**config.mk**
```make
export PLATFORM = ihp-sg13g2
export DESIGN_NAME = mem_arbiter
export DESIGN_NICKNAME = d
export VERILOG_FILES = /design/src/rtl/mem_arbiter.sv
export SDC_FILE = /design/constraint.sdc
export NUM_CORES = 1
export LEC_CHECK = 0
export BUFFER_PORTS_ARGS = -buffer_cell sg13g2_buf_2
export CAP_MARGIN = 0
export CORE_MARGIN = 18
export CORE_UTILIZATION = 55
export DETAILED_ROUTE_END_ITERATION = 8
export GPL_TIMING_DRIVEN = 1
export PLACE_DENSITY = 0.77
export RECOVER_POWER = 100
export SETUP_SLACK_MARGIN = 0.4
export SLEW_MARGIN = 10
export SYNTH_ARGS = -nofsm -noshare
export SYNTH_HDL_FRONTEND = slang
export SYNTH_SLANG_ARGS = --single-unit
```
**constraint.sdc**
```tcl
create_clock -name clk -period 3.6 [get_ports clk]
set_clock_uncertainty 0.15 [all_clocks]
set_input_delay 0.18 -clock clk [delete_from_list [all_inputs] [get_ports clk]]
set_output_delay 0.18 -clock clk [all_outputs]
set_load 0.02 [all_outputs]
```
**src/rtl/mem_arbiter.sv**
```systemverilog
// mem_arbiter: shares one byte-wide RAM port between instruction fetch and
// the MEM stage. Each 1/2/4-byte access is split into one RAM cycle per byte,
// with byte 0 as the least significant byte. Read data is assembled and then
// zero- or sign-extended. MEM requests are signalled by a toggle on
// mem_inquiry and take priority over a fetch that arrives in the same cycle.
module mem_arbiter #(
   parameter int ADDR_W = 32
) (
   input  logic              clk,
   input  logic              rst,
   input  logic              if_req,
   input  logic [ADDR_W-1:0] if_addr,
   output logic [31:0]       if_data,
   output logic              if_done,
   input  logic              mem_inquiry,
   input  logic              mem_we,
   input  logic [1:0]        mem_size,
   input  logic              mem_sext,
   input  logic [ADDR_W-1:0] mem_addr,
   input  logic [31:0]       mem_wdata,
   output logic [31:0]       mem_rdata,
   output logic              mem_done,
   output logic              mem_busy,
   output logic [ADDR_W-1:0] ram_a,
   output logic [7:0]        ram_dout,
   output logic              ram_wr,
   input  logic [7:0]        ram_din
);

   typedef enum logic [1:0] {
      ST_IDLE   = 2'd0,
      ST_IF_RD  = 2'd1,
      ST_MEM_RD = 2'd2,
      ST_MEM_WR = 2'd3
   } state_e;

   // Number of byte cycles for an access size; size 3 behaves as a word.
   function automatic logic [2:0] size_to_len(input logic [1:0] size);
      logic [2:0] len;
      case (size)
         2'd0:    len = 3'd1;
         2'd1:    len = 3'd2;
         default: len = 3'd4;
      endcase
      return len;
   endfunction

   // Replace one byte lane of a word with a newly read RAM byte.
   function automatic logic [31:0] insert_byte(input logic [31:0] word,
                                               input logic [1:0]  idx,
                                               input logic [7:0]  b);
      logic [31:0] res;
      res = word;
      case (idx)
         2'd0:    res[7:0]   = b;
         2'd1:    res[15:8]  = b;
         2'd2:    res[23:16] = b;
         2'd3:    res[31:24] = b;
         default: res        = word;
      endcase
      return res;
   endfunction

   // Select one byte lane of the store data.
   function automatic logic [7:0] pick_byte(input logic [31:0] word,
                                            input logic [1:0]  idx);
      logic [7:0] b;
      case (idx)
         2'd0:    b = word[7:0];
         2'd1:    b = word[15:8];
         2'd2:    b = word[23:16];
         2'd3:    b = word[31:24];
         default: b = 8'd0;
      endcase
      return b;
   endfunction

   // Fill the unused upper bits of a byte or half load.
   function automatic logic [31:0] extend_load(input logic [31:0] raw,
                                               input logic [1:0]  size,
                                               input logic        sext);
      logic [31:0] res;
      case (size)
         2'd0:    res = sext ? {{24{raw[7]}}, raw[7:0]}   : {24'd0, raw[7:0]};
         2'd1:    res = sext ? {{16{raw[15]}}, raw[15:0]} : {16'd0, raw[15:0]};
         default: res = raw;
      endcase
      return res;
   endfunction

   state_e            state_q,     state_d;
   logic [2:0]        cnt_q,       cnt_d;
   logic [2:0]        len_q,       len_d;
   logic [ADDR_W-1:0] addr_q,      addr_d;
   logic [31:0]       wdata_q,     wdata_d;
   logic [1:0]        size_q,      size_d;
   logic              sext_q,      sext_d;
   logic [31:0]       rbuf_q,      rbuf_d;
   logic              seen_q,      seen_d;
   logic [ADDR_W-1:0] ram_a_q,     ram_a_d;
   logic [7:0]        ram_dout_q,  ram_dout_d;
   logic              ram_wr_q,    ram_wr_d;
   logic              if_done_q,   if_done_d;
   logic              mem_done_q,  mem_done_d;
   logic [31:0]       if_data_q,   if_data_d;
   logic [31:0]       mem_rdata_q, mem_rdata_d;

   logic              pending_s;
   logic [ADDR_W-1:0] byte_addr_s;
   logic [2:0]        prev_cnt_s;
   logic [31:0]       rbuf_next_s;

   assign pending_s   = (mem_inquiry != seen_q);
   assign byte_addr_s = addr_q + {{(ADDR_W-3){1'b0}}, cnt_q};
   assign prev_cnt_s  = cnt_q - 3'd1;
   assign rbuf_next_s = insert_byte(rbuf_q, prev_cnt_s[1:0], ram_din);

   assign if_data   = if_data_q;
   assign if_done   = if_done_q;
   assign mem_rdata = mem_rdata_q;
   assign mem_done  = mem_done_q;
   assign ram_a     = ram_a_q;
   assign ram_dout  = ram_dout_q;
   assign ram_wr    = ram_wr_q;

   // Stall request: a pending toggle or a MEM access in flight, released in the done cycle.
   assign mem_busy = (pending_s || (state_q == ST_MEM_RD) || (state_q == ST_MEM_WR))
                     && !mem_done_q;

   // Next-state and datapath: accept, step one byte per cycle, complete or abort.
   always_comb begin
      state_d     = state_q;
      cnt_d       = cnt_q;
      len_d       = len_q;
      addr_d      = addr_q;
      wdata_d     = wdata_q;
      size_d      = size_q;
      sext_d      = sext_q;
      rbuf_d      = rbuf_q;
      seen_d      = seen_q;
      ram_a_d     = ram_a_q;
      ram_dout_d  = ram_dout_q;
      ram_wr_d    = ram_wr_q;
      if_done_d   = 1'b0;
      mem_done_d  = 1'b0;
      if_data_d   = if_data_q;
      mem_rdata_d = mem_rdata_q;

      case (state_q)
         ST_IDLE: begin
            if (pending_s) begin
               seen_d  = mem_inquiry;
               addr_d  = mem_addr;
               wdata_d = mem_wdata;
               size_d  = mem_size;
               sext_d  = mem_sext;
               len_d   = size_to_len(mem_size);
               rbuf_d  = 32'd0;
               ram_a_d = mem_addr;
               cnt_d   = 3'd1;
               if (mem_we) begin
                  state_d    = ST_MEM_WR;
                  ram_wr_d   = 1'b1;
                  ram_dout_d = mem_wdata[7:0];
               end else begin
                  state_d  = ST_MEM_RD;
                  ram_wr_d = 1'b0;
               end
            end else if (if_req) begin
               state_d  = ST_IF_RD;
               addr_d   = if_addr;
               size_d   = 2'd2;
               sext_d   = 1'b0;
               len_d    = 3'd4;
               rbuf_d   = 32'd0;
               ram_a_d  = if_addr;
               cnt_d    = 3'd1;
               ram_wr_d = 1'b0;
            end else begin
               ram_wr_d = 1'b0;
            end
         end

         ST_IF_RD: begin
            if (!if_req) begin
               // Fetch flushed: drop it silently.
               state_d = ST_IDLE;
               cnt_d   = 3'd0;
            end else if (cnt_q == len_q) begin
               state_d   = ST_IDLE;
               cnt_d     = 3'd0;
               if_done_d = 1'b1;
               if_data_d = rbuf_next_s;
            end else begin
               ram_a_d = byte_addr_s;
               rbuf_d  = rbuf_next_s;
               cnt_d   = cnt_q + 3'd1;
            end
         end

         ST_MEM_RD: begin
            if (cnt_q == len_q) begin
               state_d     = ST_IDLE;
               cnt_d       = 3'd0;
               mem_done_d  = 1'b1;
               mem_rdata_d = extend_load(rbuf_next_s, size_q, sext_q);
            end else begin
               ram_a_d = byte_addr_s;
               rbuf_d  = rbuf_next_s;
               cnt_d   = cnt_q + 3'd1;
            end
         end

         ST_MEM_WR: begin
            if (cnt_q == len_q) begin
               state_d    = ST_IDLE;
               cnt_d      = 3'd0;
               ram_wr_d   = 1'b0;
               mem_done_d = 1'b1;
            end else begin
               ram_a_d    = byte_addr_s;
               ram_dout_d = pick_byte(wdata_q, cnt_q[1:0]);
               ram_wr_d   = 1'b1;
               cnt_d      = cnt_q + 3'd1;
            end
         end

         default: begin
            state_d  = ST_IDLE;
            cnt_d    = 3'd0;
            ram_wr_d = 1'b0;
         end
      endcase
   end

   // State and output registers with synchronous reset that aborts any access.
   always_ff @(posedge clk) begin
      if (rst) begin
         state_q     <= ST_IDLE;
         cnt_q       <= 3'd0;
         len_q       <= 3'd0;
         addr_q      <= '0;
         wdata_q     <= 32'd0;
         size_q      <= 2'd0;
         sext_q      <= 1'b0;
         rbuf_q      <= 32'd0;
         seen_q      <= 1'b0;
         ram_a_q     <= '0;
         ram_dout_q  <= 8'd0;
         ram_wr_q    <= 1'b0;
         if_done_q   <= 1'b0;
         mem_done_q  <= 1'b0;
         if_data_q   <= 32'd0;
         mem_rdata_q <= 32'd0;
      end else begin
         state_q     <= state_d;
         cnt_q       <= cnt_d;
         len_q       <= len_d;
         addr_q      <= addr_d;
         wdata_q     <= wdata_d;
         size_q      <= size_d;
         sext_q      <= sext_d;
         rbuf_q      <= rbuf_d;
         seen_q      <= seen_d;
         ram_a_q     <= ram_a_d;
         ram_dout_q  <= ram_dout_d;
         ram_wr_q    <= ram_wr_d;
         if_done_q   <= if_done_d;
         mem_done_q  <= mem_done_d;
         if_data_q   <= if_data_d;
         mem_rdata_q <= mem_rdata_d;
      end
   end

endmodule
```
== Yosys cells after proc, flatten, opt, wreduce, memory -nomap -nowiden ==
Index checks and enable logic that the tools add are counted.

* Register bits after elaboration: 215
* Input port bits: 112
* Logic and storage cells: 107

* Add/subtract/negate cells: 3
* Equal/unequal tests: 18
* Multiplexer cells: 45
* Bitwise gates (word level): 3
* Reductions and logical operators: 22

{| class="wikitable"
|+ Operators by type and width
! cell !! count
|-
| $mux W32 || 10
|-
| $pmux W32 S3 || 2
|-
| $pmux W32 S2 || 1
|-
| $mux W8 || 7
|-
| $add A32 B3 Y32 || 1
|-
| $pmux W8 S4 || 1
|-
| $mux W3 || 6
|-
| $pmux W8 S2 || 1
|-
| $eq A2 B2 Y1 const B || 6
|-
| $mux W2 || 6
|-
| $eq A2 B1 Y1 const B || 5
|-
| $logic_not A2 Y1 || 5
|-
| $pmux W3 S3 || 1
|-
| $ne A2 B2 Y1 const B || 4
|-
| $reduce_and A2 Y1 || 4
|-
| $mux W1 || 7
|-
| $pmux W2 S3 || 1
|-
| $pmux W3 S2 || 1
|-
| $reduce_and A3 Y1 || 2
|-
| $reduce_and A4 Y1 || 1
|-
| $reduce_bool A2 Y1 || 2
|-
| $reduce_or A2 Y1 || 2
|-
| $add A3 B1 Y3 const B || 1
|-
| $eq A3 B3 Y1 || 1
|-
| other kinds (10) || 13
|}

== Longest topological paths before layout ==
Gate-level depths: netlist of run 1.

* Depth in word-level cells: 6
* Depth in mapped cells: 11

== Worst setup path before layout of run 1 ==
Ideal clock, no wire load.

* Path kind: reg2reg
* Start point: reg cnt_q[2]
* End point: reg mem_rdata_q[21], in the netlist mem_rdata[21]
* Setup time: 135 ps
* Arrival: 1192 ps
* Data required time: 3315 ps
* Slack: 2122 ps
* Cell stages (with the launch flop): 12
* Buffers on the path: 5
* Path through: dfrbpq_1 buf_8 xnor2_1 nand3_1 buf_4 or3_1 buf_4 a21oi_2 and2_1 buf_8 buf_8 a221oi_1

* Word-level cells in the longest chain between the ends: 2

{| class="wikitable"
|+ RTL lines
! element !! line !! source
|-
| start: declaration || 92 || <nowiki>logic [2:0] cnt_q, cnt_d;</nowiki>
|-
| start signal: assignment || 257 || <nowiki>cnt_q <= cnt_d;</nowiki>
|-
| $eq A3 B3 Y1 || 202 || <nowiki>if (cnt_q == len_q) begin</nowiki>
|-
| $reduce_and A2 Y1 (no line) || n/a ||
|-
| end signal: assignment || 271 || <nowiki>mem_rdata_q <= mem_rdata_d;</nowiki>
|-
| end: declaration || 106 || <nowiki>logic [31:0] mem_rdata_q, mem_rdata_d;</nowiki>
|}

No other way between the ends.
A chain may end at the register's enable or synchronous reset.

== Worst setup path after layout of run 1 ==
* Start point: in mem_inquiry
* End point: reg rbuf_q[12]

* Word-level cells in the longest chain between the ends: 3
* Elaborated cells between the ends (all ways): 5

{| class="wikitable"
|+ RTL lines
! element !! line !! source
|-
| start: declaration || 15 || <nowiki>input logic mem_inquiry,</nowiki>
|-
| $ne A1 B1 Y1 * || 113 || <nowiki>assign pending_s = (mem_inquiry != seen_q);</nowiki>
|-
| $ne A3 B3 Y1 (no line) or $mux W32 (tied branches) || n/a ||
|-
| $reduce_and A3 Y1 (no line) or $pmux W32 S3 (tied branches) || n/a ||
|-
| end signal: assignment || 263 || <nowiki>rbuf_q <= rbuf_d;</nowiki>
|-
| end: declaration || 98 || <nowiki>logic [31:0] rbuf_q, rbuf_d;</nowiki>
|}

Every way passes the cells marked *; elsewhere a longest branch is shown, timed or not.

==> results.yml, run 1 <==
status:
  run_status: "completed"
routing:
  drt-initial-drc-count: 739
  vias_per_cell: 5.759
  wl_um: 45660
  vias: 10150
  drc: 0
  drt.antenna.violating_nets: 0
  metal4_length_um: 1701
  wl_metal3_um: 19840
  dr.pass1.iters: 4
  metal2_length_um: 24110
  wl_per_cell_um: 25.91
worst_setup_path:
  end_kind: "flop"
  reg2reg_to: "rbuf_q[12]"
  crit_chain: "dlygate4sd3_1 -> buf_1 -> xnor2_1 -> a21oi_1 -> a21oi_1 -> nor2_1 -> buf_1 -> buf_1 -> nand3_1 -> a21oi_1"
  slowest_delay_ns: 0.38
  r2r_slack_ns: 1.38
  cp.arrival_ns: 2.41
  crit_path_start_kind: "primary input"
  critPathMaxFanout: 8
  crit_family: "buffers and inverters"
  slowest_stage: "dlygate4sd3_1"
  path_buf_inv: 4
  crit_type: "primary input to flop"
  worst-r2r-cell-count: 8
  worstPathRequired_ns: 3.61
  reg2reg_from: "state_q[0]"
placed_design:
  hpwlAfterDp_um: 35320
  post-place-ws_ns: 1.433
  portBuffers: 219
  gp_congestion: 0.5469
  post_dp_cell_area_sq_mm: 0.02383
layout:
  final_area_sq_mm: 0.02576
  seqCellArea_sq_mm: 0.01048
  nFillCells: 1712
  nNetsFinal: 1874
  diodes: 0
  drive_above_1_share_pct: 8.456
  multi_input_area_sq_mm: 0.008667
  area_delta_synth_final_pct: 25.73
sta:
  worst_slack_ns: 1.209
  timing.final.crit_period_ns: 2.391
  period_share_pct: 66.43
  slew_headroom_pct: 73.00
  hold_violations: 0
  setup_violations: 0
  tightest_slew_ns: 0.6771
  setup_tns_ns: 0
  max_freq_ghz: 0.4182
  rsz0062_at_grt: "false"
  drv_fanout: 0
  maxSlewViolCount: 0
grt:
  antenna_found_initial: 0
  grt.overflow.total: 0
  grt_max_degree: 9
  grt_first_pass_wirelength_um: 71130
  grt_pass1_vias: 10530
  grt_usage_pct: 11.43
logic_synthesis:
  yosysSeqAreaShare_pct: 51.17
  synth_compound_area_share_pct: 11.03
  synth_ff_type: "dfrbpq_1"
  synthXorXnorAreaFrac_pct: 2.409
  synthMuxAreaShare_pct: 7.254
  ys_seq_elements: 214
  avgSynthCellArea_sq_um: 16.44
  ys_types: 38
  yosys_warnings: 1
  syn_area_sq_mm: 0.02049
  synth_comb_area_leader: "simple AND/OR/NAND/NOR gates"
  synth-simple-area-share_pct: 21.73
  syn-instance-count: 1246
job:
  cap_viol_max_count: 0
die:
  initial_utilization_pct: 56.31
  core_region_area_sq_mm: 0.03638
  taps: 0
  fp.dieW_um: 229.0
  design.portCount: 220
  num_rows: 50
  dieHeight_um: 229.0
  die_area_sq_mm: 0.05244
clock_tree:
  cts_buffers: 32
  cts_setup_buffers: 0
  clk_pin_slew_ns: 0.03
  cts.sinks: 214
  post_cts_resized: 0
  h-tree-depth: 2
  hold_buffers: 46
  cts_tree: "built"
  clk_path_buf_depth: 3
  insertion_delay_ns: 0.30
  root_buffer: "buf_8"
power_and_ir_drop:
  p_per_area_mw_per_mm2: 302.4
  total_leakage_power_nw: 810.3
  vdd_drop_max_mv: 5.692
worst_hold_path:
  hp-class: "primary input to flop"
  min-delay-start: "mem_addr[18]"
  hold_depth: 4
  whs_endpoint: "addr_q[18]"
[cell type report]
| class | instances | share of cell area (%) |
|---|---|---|
| sequential | 214 | 40.70 |
| multi-input combinational | 870 | 33.65 |
| timing repair buffer | 386 | 13.26 |
| tie | 214 | 6.030 |
| clock buffer | 33 | 5.389 |
| inverter | 44 | 0.9369 |
| clock inverter | 1 | 0.02818 |
[synthesized netlist by cell type (2+ instances only)]
cell type	count	area [sq um]
mux4_1	8	304.8
or3_1	2	25.40
nor3_2	2	32.66
xnor2_1	19	275.8
or2_1	12	108.9
nand2_1	165	1198
dfrbpq_1	214	10480
nor4_1	5	54.43
a21oi_1	122	1107
nand3_1	49	444.5
a221oi_1	35	508.0
o21ai_1	39	353.8
buf_2	20	181.4
and3_1	5	63.50
xor2_1	15	217.7
nand2b_1	3	27.22
nor3_1	83	753.0
inv_1	43	234.1
and2_1	7	63.50
nand4_1	10	108.9
mux2_1	64	1161
nor4_2	3	65.32
nor2b_1	9	81.65
nor2_1	178	1292
and4_1	2	29.03
a22oi_1	9	97.64
buf_8	7	165.1
buf_4	9	130.6
nand3b_1	5	63.50
a21o_1	14	177.8
buf_1	81	587.9
[power breakdown]
part,switching [W],total [W],internal [W]
Clock,0.000686,0.00191,0.00123
Combinational,0.00116,0.00185,0.000697
Sequential,0.000202,0.00402,0.00382
Total,0.00204,0.00779,0.00575
[cell usage in the layout, fill, tap and decap left out, types with 28 or more instances in the layout]
master / count
a21oi_1: 123
a221oi_1: 35
buf_1: 231
buf_16: 28
buf_2: 109
dfrbpq_1: 214
dlygate4sd3_1: 46
inv_1: 43
mux2_1: 64
nand2_1: 165
nand3_1: 49
nor2_1: 179
nor3_1: 84
o21ai_1: 39
tiehi: 214
[flip-flops by register name, indices dropped and copies added, names as in the netlist]
name       flops
size_q         2
sext_q         1
cnt_q          3
seen_q         1
if_done        1
if_data       32
ram_a         32
state_q        2
rbuf_q        32
mem_done       1
ram_wr         1
len_q          2
wdata_q       32
mem_rdata     32
ram_dout       8
addr_q        32
[stage by stage]
stage | instances | total power [W] | util, % | hold slack, ns
after global placement | 1682 | 0.005854 | 65.51 | 0.1312
after global routing | 1762 | 0.008108 | 70.80 | 0.02758
after detailed placement | 1682 | 0.005896 | 65.51 | 0.1355
after floorplan | 1459 | 0.005323 | - | 0.1229
final | 1762 | 0.007790 | 70.80 | 0.03723
after CTS | 1762 | 0.007836 | 71.41 | 0.01206
[worst max path at each step]
stage           startpoint            end  slack (ns)  cells after the start
2_1_floorplan     cnt_q[2]  mem_rdata[21]        2.12                     11
3_3_place_gp   mem_inquiry      ram_a[19]        1.50                     10
3_5_place_dp   mem_inquiry      ram_a[13]        1.43                     10
4_1_cts        mem_inquiry      ram_a[13]        1.36                     11
5_1_grt        mem_inquiry     rbuf_q[12]        1.08                     10
6_report       mem_inquiry     rbuf_q[12]        1.21                     10
[metal layers]
layer | up-vias | global-route usage (%) | share of wire (%)
Metal5 | - | 0 | 0
Metal4 | 0 | 0.5099 | 3.7
Metal3 | 260 | 17.72 | 43
Metal2 | 4649 | 28.67 | 53
Metal1 | 5238 | - | -
[cell families (layout without fill, tap and decap cells)]
logic type | count (synthesis) | count (layout)
buffers and inverters | 161 | 464
AND/OR/NAND/NOR | 543 | 543
flip-flops | 214 | 214
XOR/XNOR | 34 | 34
AO/OA/AOI/OAI | 220 | 220
other | 1 | 214
multiplexers | 73 | 73
[tightest hold or removal path, cell delays in order]
cell and delay (ns):
buf_2 0.06, mux2_1 0.12, nor2_1 0.06, nor3_1 0.04
No activity file was read; power rests on OpenSTA's default activity.
==> run 2: changes to the inputs <==
ABC_AREA = 1   (was not set)
CORE_UTILIZATION = 51   (was 55)
PLACE_DENSITY = 0.76   (was 0.77)
clock period = 2.12 ns   (was 3.6 ns; I/O delays follow)
==> run 2 against run 1 <==
Critical path depth rose by 5; setup slack got worse by 1.1 ns; largest power group unchanged; register-to-register slack got worse by 1.3 ns; global-route usage fell by 0.55 points; clock-buffer cell count did not move; die area rose by 2.4%; critical path type is now flop to flop; largest cell class unchanged.
==> results.yml, run 2 <==
status:
  run_status: "completed"
worst_setup_path:
  crit_path_start_kind: "flop"
  crit_type: "flop to flop"
  critPathMaxFanout: 6
  crit_chain: "nand2_2 -> o21ai_1 -> nand2_2 -> nand2_2 -> nand4_1 -> nor3_2 -> nand3_1 -> nor3_2 -> nand3_1 -> nor3_2 -> nand2_1 -> nand2_1 -> nand3_1 -> nand2_1 -> a21oi_2"
  cp.arrival_ns: 2.06
  reg2reg_from: "addr_q[0]"
  end_kind: "flop"
  path_buf_inv: 0
  crit_family: "simple AND/OR/NAND/NOR gates"
  slowest_stage: "nor3_2"
  slowest_delay_ns: 0.19
  worstPathRequired_ns: 2.14
  startpoint: "addr_q[0]"
die:
  fp.dieW_um: 231.8
  core_region_area_sq_mm: 0.03766
  num_rows: 51
  taps: 0
  die_area_sq_mm: 0.05371
  dieHeight_um: 231.8
  design.portCount: 220
  initial_utilization_pct: 51.90
routing:
  top_layer_used: "Metal5"
  wl_um: 45800
  vias: 10580
  drt.antenna.violating_nets: 0
  drt-initial-drc-count: 706
  wl_per_cell_um: 24.23
  metal2_length_um: 24550
  drc: 0
  metal4_length_um: 2054
  wl_metal3_um: 19180
  vias_per_cell: 5.596
  dr.pass1.iters: 5
clock_tree:
  clk_pin_slew_ns: 0.03
  insertion_delay_ns: 0.30
  cts.sinks: 214
  root_buffer: "buf_8"
  h-tree-depth: 2
  clk_path_buf_depth: 3
  cts_tree: "built"
  cts_buffers: 32
logic_synthesis:
  avgSynthCellArea_sq_um: 15.12
  ys_types: 29
  netlist.area_leader.share_pct: 53.64
  synth_area_leaders: "dfrbpq_1 54%, a21oi_1 8.7%, o21ai_1 7.9%"
  syn_area_sq_mm: 0.01954
  synth_ff_type: "dfrbpq_1"
  synth.most_common_cell: "dfrbpq_1"
  ys_top_cells_by_count: "214 x dfrbpq_1, 187 x a21oi_1, 171 x o21ai_1, 165 x inv_1, 120 x nand2_1"
  yosysSeqAreaShare_pct: 53.64
  synth_top_area_cell: "dfrbpq_1"
  syn-instance-count: 1293
  yosys_warnings: 1
  ys_seq_elements: 214
power_and_ir_drop:
  p_per_area_mw_per_mm2: 523.0
  vdd_drop_max_mv: 8.555
  p_total_w: 0.01357
  total_leakage_power_nw: 876.6
layout:
  nNetsFinal: 2002
  multi_input_area_sq_mm: 0.007495
  final_cells: 1890
  seqCellArea_sq_mm: 0.01049
  drive_above_1_share_pct: 11.27
  mostFrequentLayoutCells: "247 x buf_1, 214 x tiehi, 211 x dfrbpq_1, 182 x a21oi_1, 171 x o21ai_1"
  finish.utilization_pct: 68.92
  diodes: 0
  nFillCells: 1874
  layout_commonest_cell: "buf_1"
  area_delta_synth_final_pct: 32.80
grt:
  grt_max_degree: 9
  antenna_found_initial: 0
  grt_pass1_vias: 10290
  grt_first_pass_wirelength_um: 69920
  grt.overflow.total: 0
  grt_usage_pct: 10.88
placed_design:
  hpwlAfterDp_um: 35330
  gp_congestion: 0.5846
  portBuffers: 219
  place_inst: 1773
sta:
  rsz0062_at_grt: "true"
  slew_headroom_pct: 85.92
  maxSlewViolCount: 0
  drv_fanout: 0
  tightest_slew_ns: 0.3531
  holdWs_ns: 0.01955
  max_freq_ghz: 0.4904
  period_share_pct: 96.19
  setup_violations: 0
  timing.final.crit_period_ns: 2.039
  hold_violations: 0
worst_hold_path:
  hp-class: "primary input to flop"
  min-delay-start: "mem_addr[9]"
job:
  cap_viol_max_count: 0
-- run 2: cell count changes after synthesis, moves of 11 or more --
cell,delta
a21oi_1,+65
a22oi_1,+46
buf_1,+11
buf_2,-19
inv_1,+122
mux2_1,-63
nand2_1,-45
nand2b_1,+32
nand3_1,-31
nor2_1,-62
nor3_1,-54
o21ai_1,+132
or2_1,-12
xor2_1,-12
-- run 2: final timing paths --
check	endpoint	slack (ns)	cells past startpoint
max	ram_a[29]	0.08	15
min	addr_q[9]	0.02	4
max reg2reg	ram_a[29]	0.08	15
min reg2reg	mem_rdata[1]	0.13	2
-- run 2: final cells by class --
cell class	count	share of cell area (%)
clock inverters	1	0.02796
clock buffers	33	5.348
inverters	165	3.495
repair buffers	447	15.85
flip-flops and latches	214	40.41
multi-input cells	816	28.88
tie cells	214	5.984
-- run 2: layer usage --
| layer | global-route usage (%) | vias up |
|---|---|---|
| Metal5 | 0 | - |
| Metal4 | 0.03235 | 2 |
| Metal3 | 16.30 | 321 |
| Metal2 | 28.56 | 4784 |
| Metal1 | - | 5469 |
-- run 2: worst register-to-register path, stage by stage (launching register included) --
cell	delay (ns)
dfrbpq_1	0.18
nand2_2	0.06
o21ai_1	0.18
nand2_2	0.09
nand2_2	0.04
nand4_1	0.13
nor3_2	0.14
nand3_1	0.14
nor3_2	0.11
nand3_1	0.16
nor3_2	0.19
nand2_1	0.10
nand2_1	0.04
nand3_1	0.07
nand2_1	0.06
a21oi_2	0.06
-- run 2: where the power goes --
group | total [W] | switching (W) | internal [W]
Sequential | 0.00705 | 0.000357 | 0.00669
Clock | 0.00321 | 0.00113 | 0.00208
Combinational | 0.00331 | 0.00216 | 0.00115
Total | 0.0136 | 0.00365 | 0.00992
-- run 2: logic make-up after synthesis --
kind of cell | share of synthesized area (%)
flops | 53.64
buf+inv | 8.449
simple gates | 14.20
xor+xnor | 1.114
other cells | 0.03714
mux | 0.09284
compound gates | 22.47
-- run 2: through the flow --
| step | area [sq um] | setup WS [ns] | TNS [ns] |
|---|---|---|---|
| 6_report | 25960 | 0.08068 | 0 |
| 5_1_grt | 25960 | -0.08699 | -0.6302 |
| 4_1_cts | 25890 | 0.08630 | 0 |
| 3_5_place_dp | 23400 | 0.05052 | 0 |
| 3_3_place_gp | 23400 | 0.08585 | 0 |
| 2_1_floorplan | 21110 | -0.01218 | -0.01647 |
-- run 2: timing repair --
action / 4_1_cts / 5_1_grt
setup buffers: 11 / 13
endpoints found under the hold margin: 64 / 0
hold buffers: 59 / 0
pin swaps: 4 / 11
gates resized for setup: 18 / 57
setup endpoints to repair: 104 / 154
==> run 3: changes to the inputs <==
RECOVER_POWER = not set   (was 100)
==> run 3 against run 2 <==
Worst hold slack worse by 0.0017 ns; clock-buffer cell count is the same; first-iteration DRC count is 5.7% higher; fmax is 0.56% lower; critical path depth is the same; sequential share of layout area decreased by 0.38 points; clock power hardly changed; critical endpoint unchanged.
==> results.yml, run 3 (same netlist as run 2, synthesis figures left out) <==
worst_setup_path:
  reg2reg_from: "addr_q[0]"
  crit_type: "flop to flop"
  critPathMaxFanout: 6
  end_kind: "flop"
  r2r_slack_ns: 0.07
  reg2reg_to: "ram_a[29]"
  worst-r2r-cell-count: 15
  worstPathRequired_ns: 2.14
  crit_path_start_kind: "flop"
  cp.arrival_ns: 2.07
die:
  fp.dieW_um: 231.8
  dieHeight_um: 231.8
  taps: 0
  core_region_area_sq_mm: 0.03766
  design.portCount: 220
  die_area_sq_mm: 0.05371
  initial_utilization_pct: 51.90
  num_rows: 51
power_and_ir_drop:
  vdd_drop_max_mv: 8.682
  swShare_pct: 26.80
  p_per_area_mw_per_mm2: 523.3
  power.internal_w: 0.01003
  p_total_w: 0.01371
  power_frac_comb_pct: 25.0
  clockPowerShare_pct: 23.5
  total_leakage_power_nw: 877.7
  switchingPower_w: 0.003674
  power_frac_seq_pct: 51.5
routing:
  drt-initial-drc-count: 746
  vias: 10580
  wl_um: 45940
  drc: 0
  drt.antenna.violating_nets: 0
  vias_per_cell: 5.596
  wl_per_cell_um: 24.31
  dr.pass1.iters: 5
placed_design:
  place_inst: 1773
  post-place-ws_ns: 0.05052
  hpwlAfterDp_um: 35330
  gp_congestion: 0.5846
  portBuffers: 219
sta:
  holdWs_ns: 0.01785
  maxSlewViolCount: 0
  period_share_pct: 96.73
  slew_headroom_pct: 86.36
  tightest_slew_ns: 0.3420
  max_freq_ghz: 0.4876
  setup_violations: 0
  rsz0062_at_grt: "true"
  drv_fanout: 0
  worst_slack_ns: 0.06922
  timing.final.crit_period_ns: 2.051
  hold_violations: 0
layout:
  nNetsFinal: 2002
  final_cells: 1890
  diodes: 0
  area_delta_synth_final_pct: 34.05
  drive_above_1_share_pct: 17.67
  layout_commonest_cell: "buf_2"
  mostFrequentLayoutCells: "247 x buf_2, 214 x tiehi, 211 x dfrbpq_1, 182 x a21oi_1, 171 x o21ai_1"
clock_tree:
  h-tree-depth: 2
  clk_path_buf_depth: 3
  cts_buffers: 32
  clk_pin_slew_ns: 0.03
  cts.sinks: 214
  root_buffer: "buf_8"
  insertion_delay_ns: 0.30
  cts_tree: "built"
grt:
  grt_first_pass_wirelength_um: 69920
  grt_max_degree: 9
  grt_pass1_vias: 10290
  grt.overflow.total: 0
  grt_usage_pct: 10.88
  antenna_found_initial: 0
status:
  run_status: "completed"
worst_hold_path:
  hp-class: "primary input to flop"
  whs_endpoint: "addr_q[3]"
  min-delay-start: "mem_addr[3]"
  hold_depth: 5
job:
  cap_viol_max_count: 0
## run 3: cell count changes in the layout (fill, tap and decap cells not counted)
cell / change
buf_1: -117
buf_2: +114
buf_4: +3
inv_1: -1
inv_4: +1
nand2_1: -2
nand2_2: +2
nor2_1: -1
nor2_2: +1
## run 3: worst max-delay path by stage
stage | cells past startpoint | to | slack [ns] | start
2_1_floorplan | 17 | ram_a[31] | -0.01 | cnt_q[0]
3_3_place_gp | 15 | ram_a[31] | 0.09 | addr_q[0]
3_5_place_dp | 15 | ram_a[29] | 0.05 | addr_q[0]
4_1_cts | 15 | ram_a[29] | 0.09 | addr_q[0]
5_1_grt | 14 | ram_a[29] | -0.09 | addr_q[0]
6_report | 15 | ram_a[29] | 0.07 | addr_q[0]
## run 3: cell type report
class	count	area, sq um
Clock buffer	33	1388
Clock inverter	1	7.258
Fill cell	1822	11460
Inverter	165	912.6
Multi-Input combinational cell	816	7506
Sequential cell	214	10490
Tie cell	214	1553
Timing Repair Buffer	447	4344
## run 3: timing repair
| item | in CTS | in global routing |
|---|---|---|
| pin swaps | 4 | 11 |
| resized for setup | 18 | 57 |
| endpoints found under the hold margin | 64 | 0 |
| setup endpoints to repair | 104 | 154 |
| hold buffers | 59 | 0 |
| setup buffers | 11 | 13 |
## run 3: critical path: stages, from the launching register on
cell and delay [ns]:
dfrbpq_1 0.18, nand2_2 0.06, o21ai_1 0.18, nand2_2 0.09
nand2_2 0.04, nand4_1 0.14, nor3_2 0.14, nand3_1 0.14
nor3_2 0.11, nand3_1 0.16, nor3_2 0.19, nand2_1 0.10
nand2_1 0.04, nand3_1 0.07, nand2_1 0.06, a21oi_2 0.06
## run 3: power by group through the flow
stage,sequential [W],clock [W],combinational (W)
after detailed placement,0.00709,0,0.00316
after CTS,0.00705,0.00325,0.00327
after global placement,0.00707,0,0.00311
final,0.00706,0.00322,0.00343
after floorplan,0.00723,0,0.00180
after global routing,0.00712,0.00339,0.00381
## run 3: metal layers
| metal | global-route usage [%] | vias up | routed length [um] |
|---|---|---|---|
| Metal5 | 0 | - | 3 |
| Metal4 | 0.03235 | 2 | 1863 |
| Metal3 | 16.30 | 324 | 19210 |
| Metal2 | 28.56 | 4779 | 24870 |
| Metal1 | - | 5472 | - |
## run 3: stage by stage
stage	TNS (ns)	instance area, sq um	utilization [%]
after global routing	-0.6304	26200	69.57
after floorplan	-0.01647	21110	-
after CTS	0	25890	68.74
after detailed placement	0	23400	62.13
after global placement	0	23400	62.13
final	0	26200	69.57
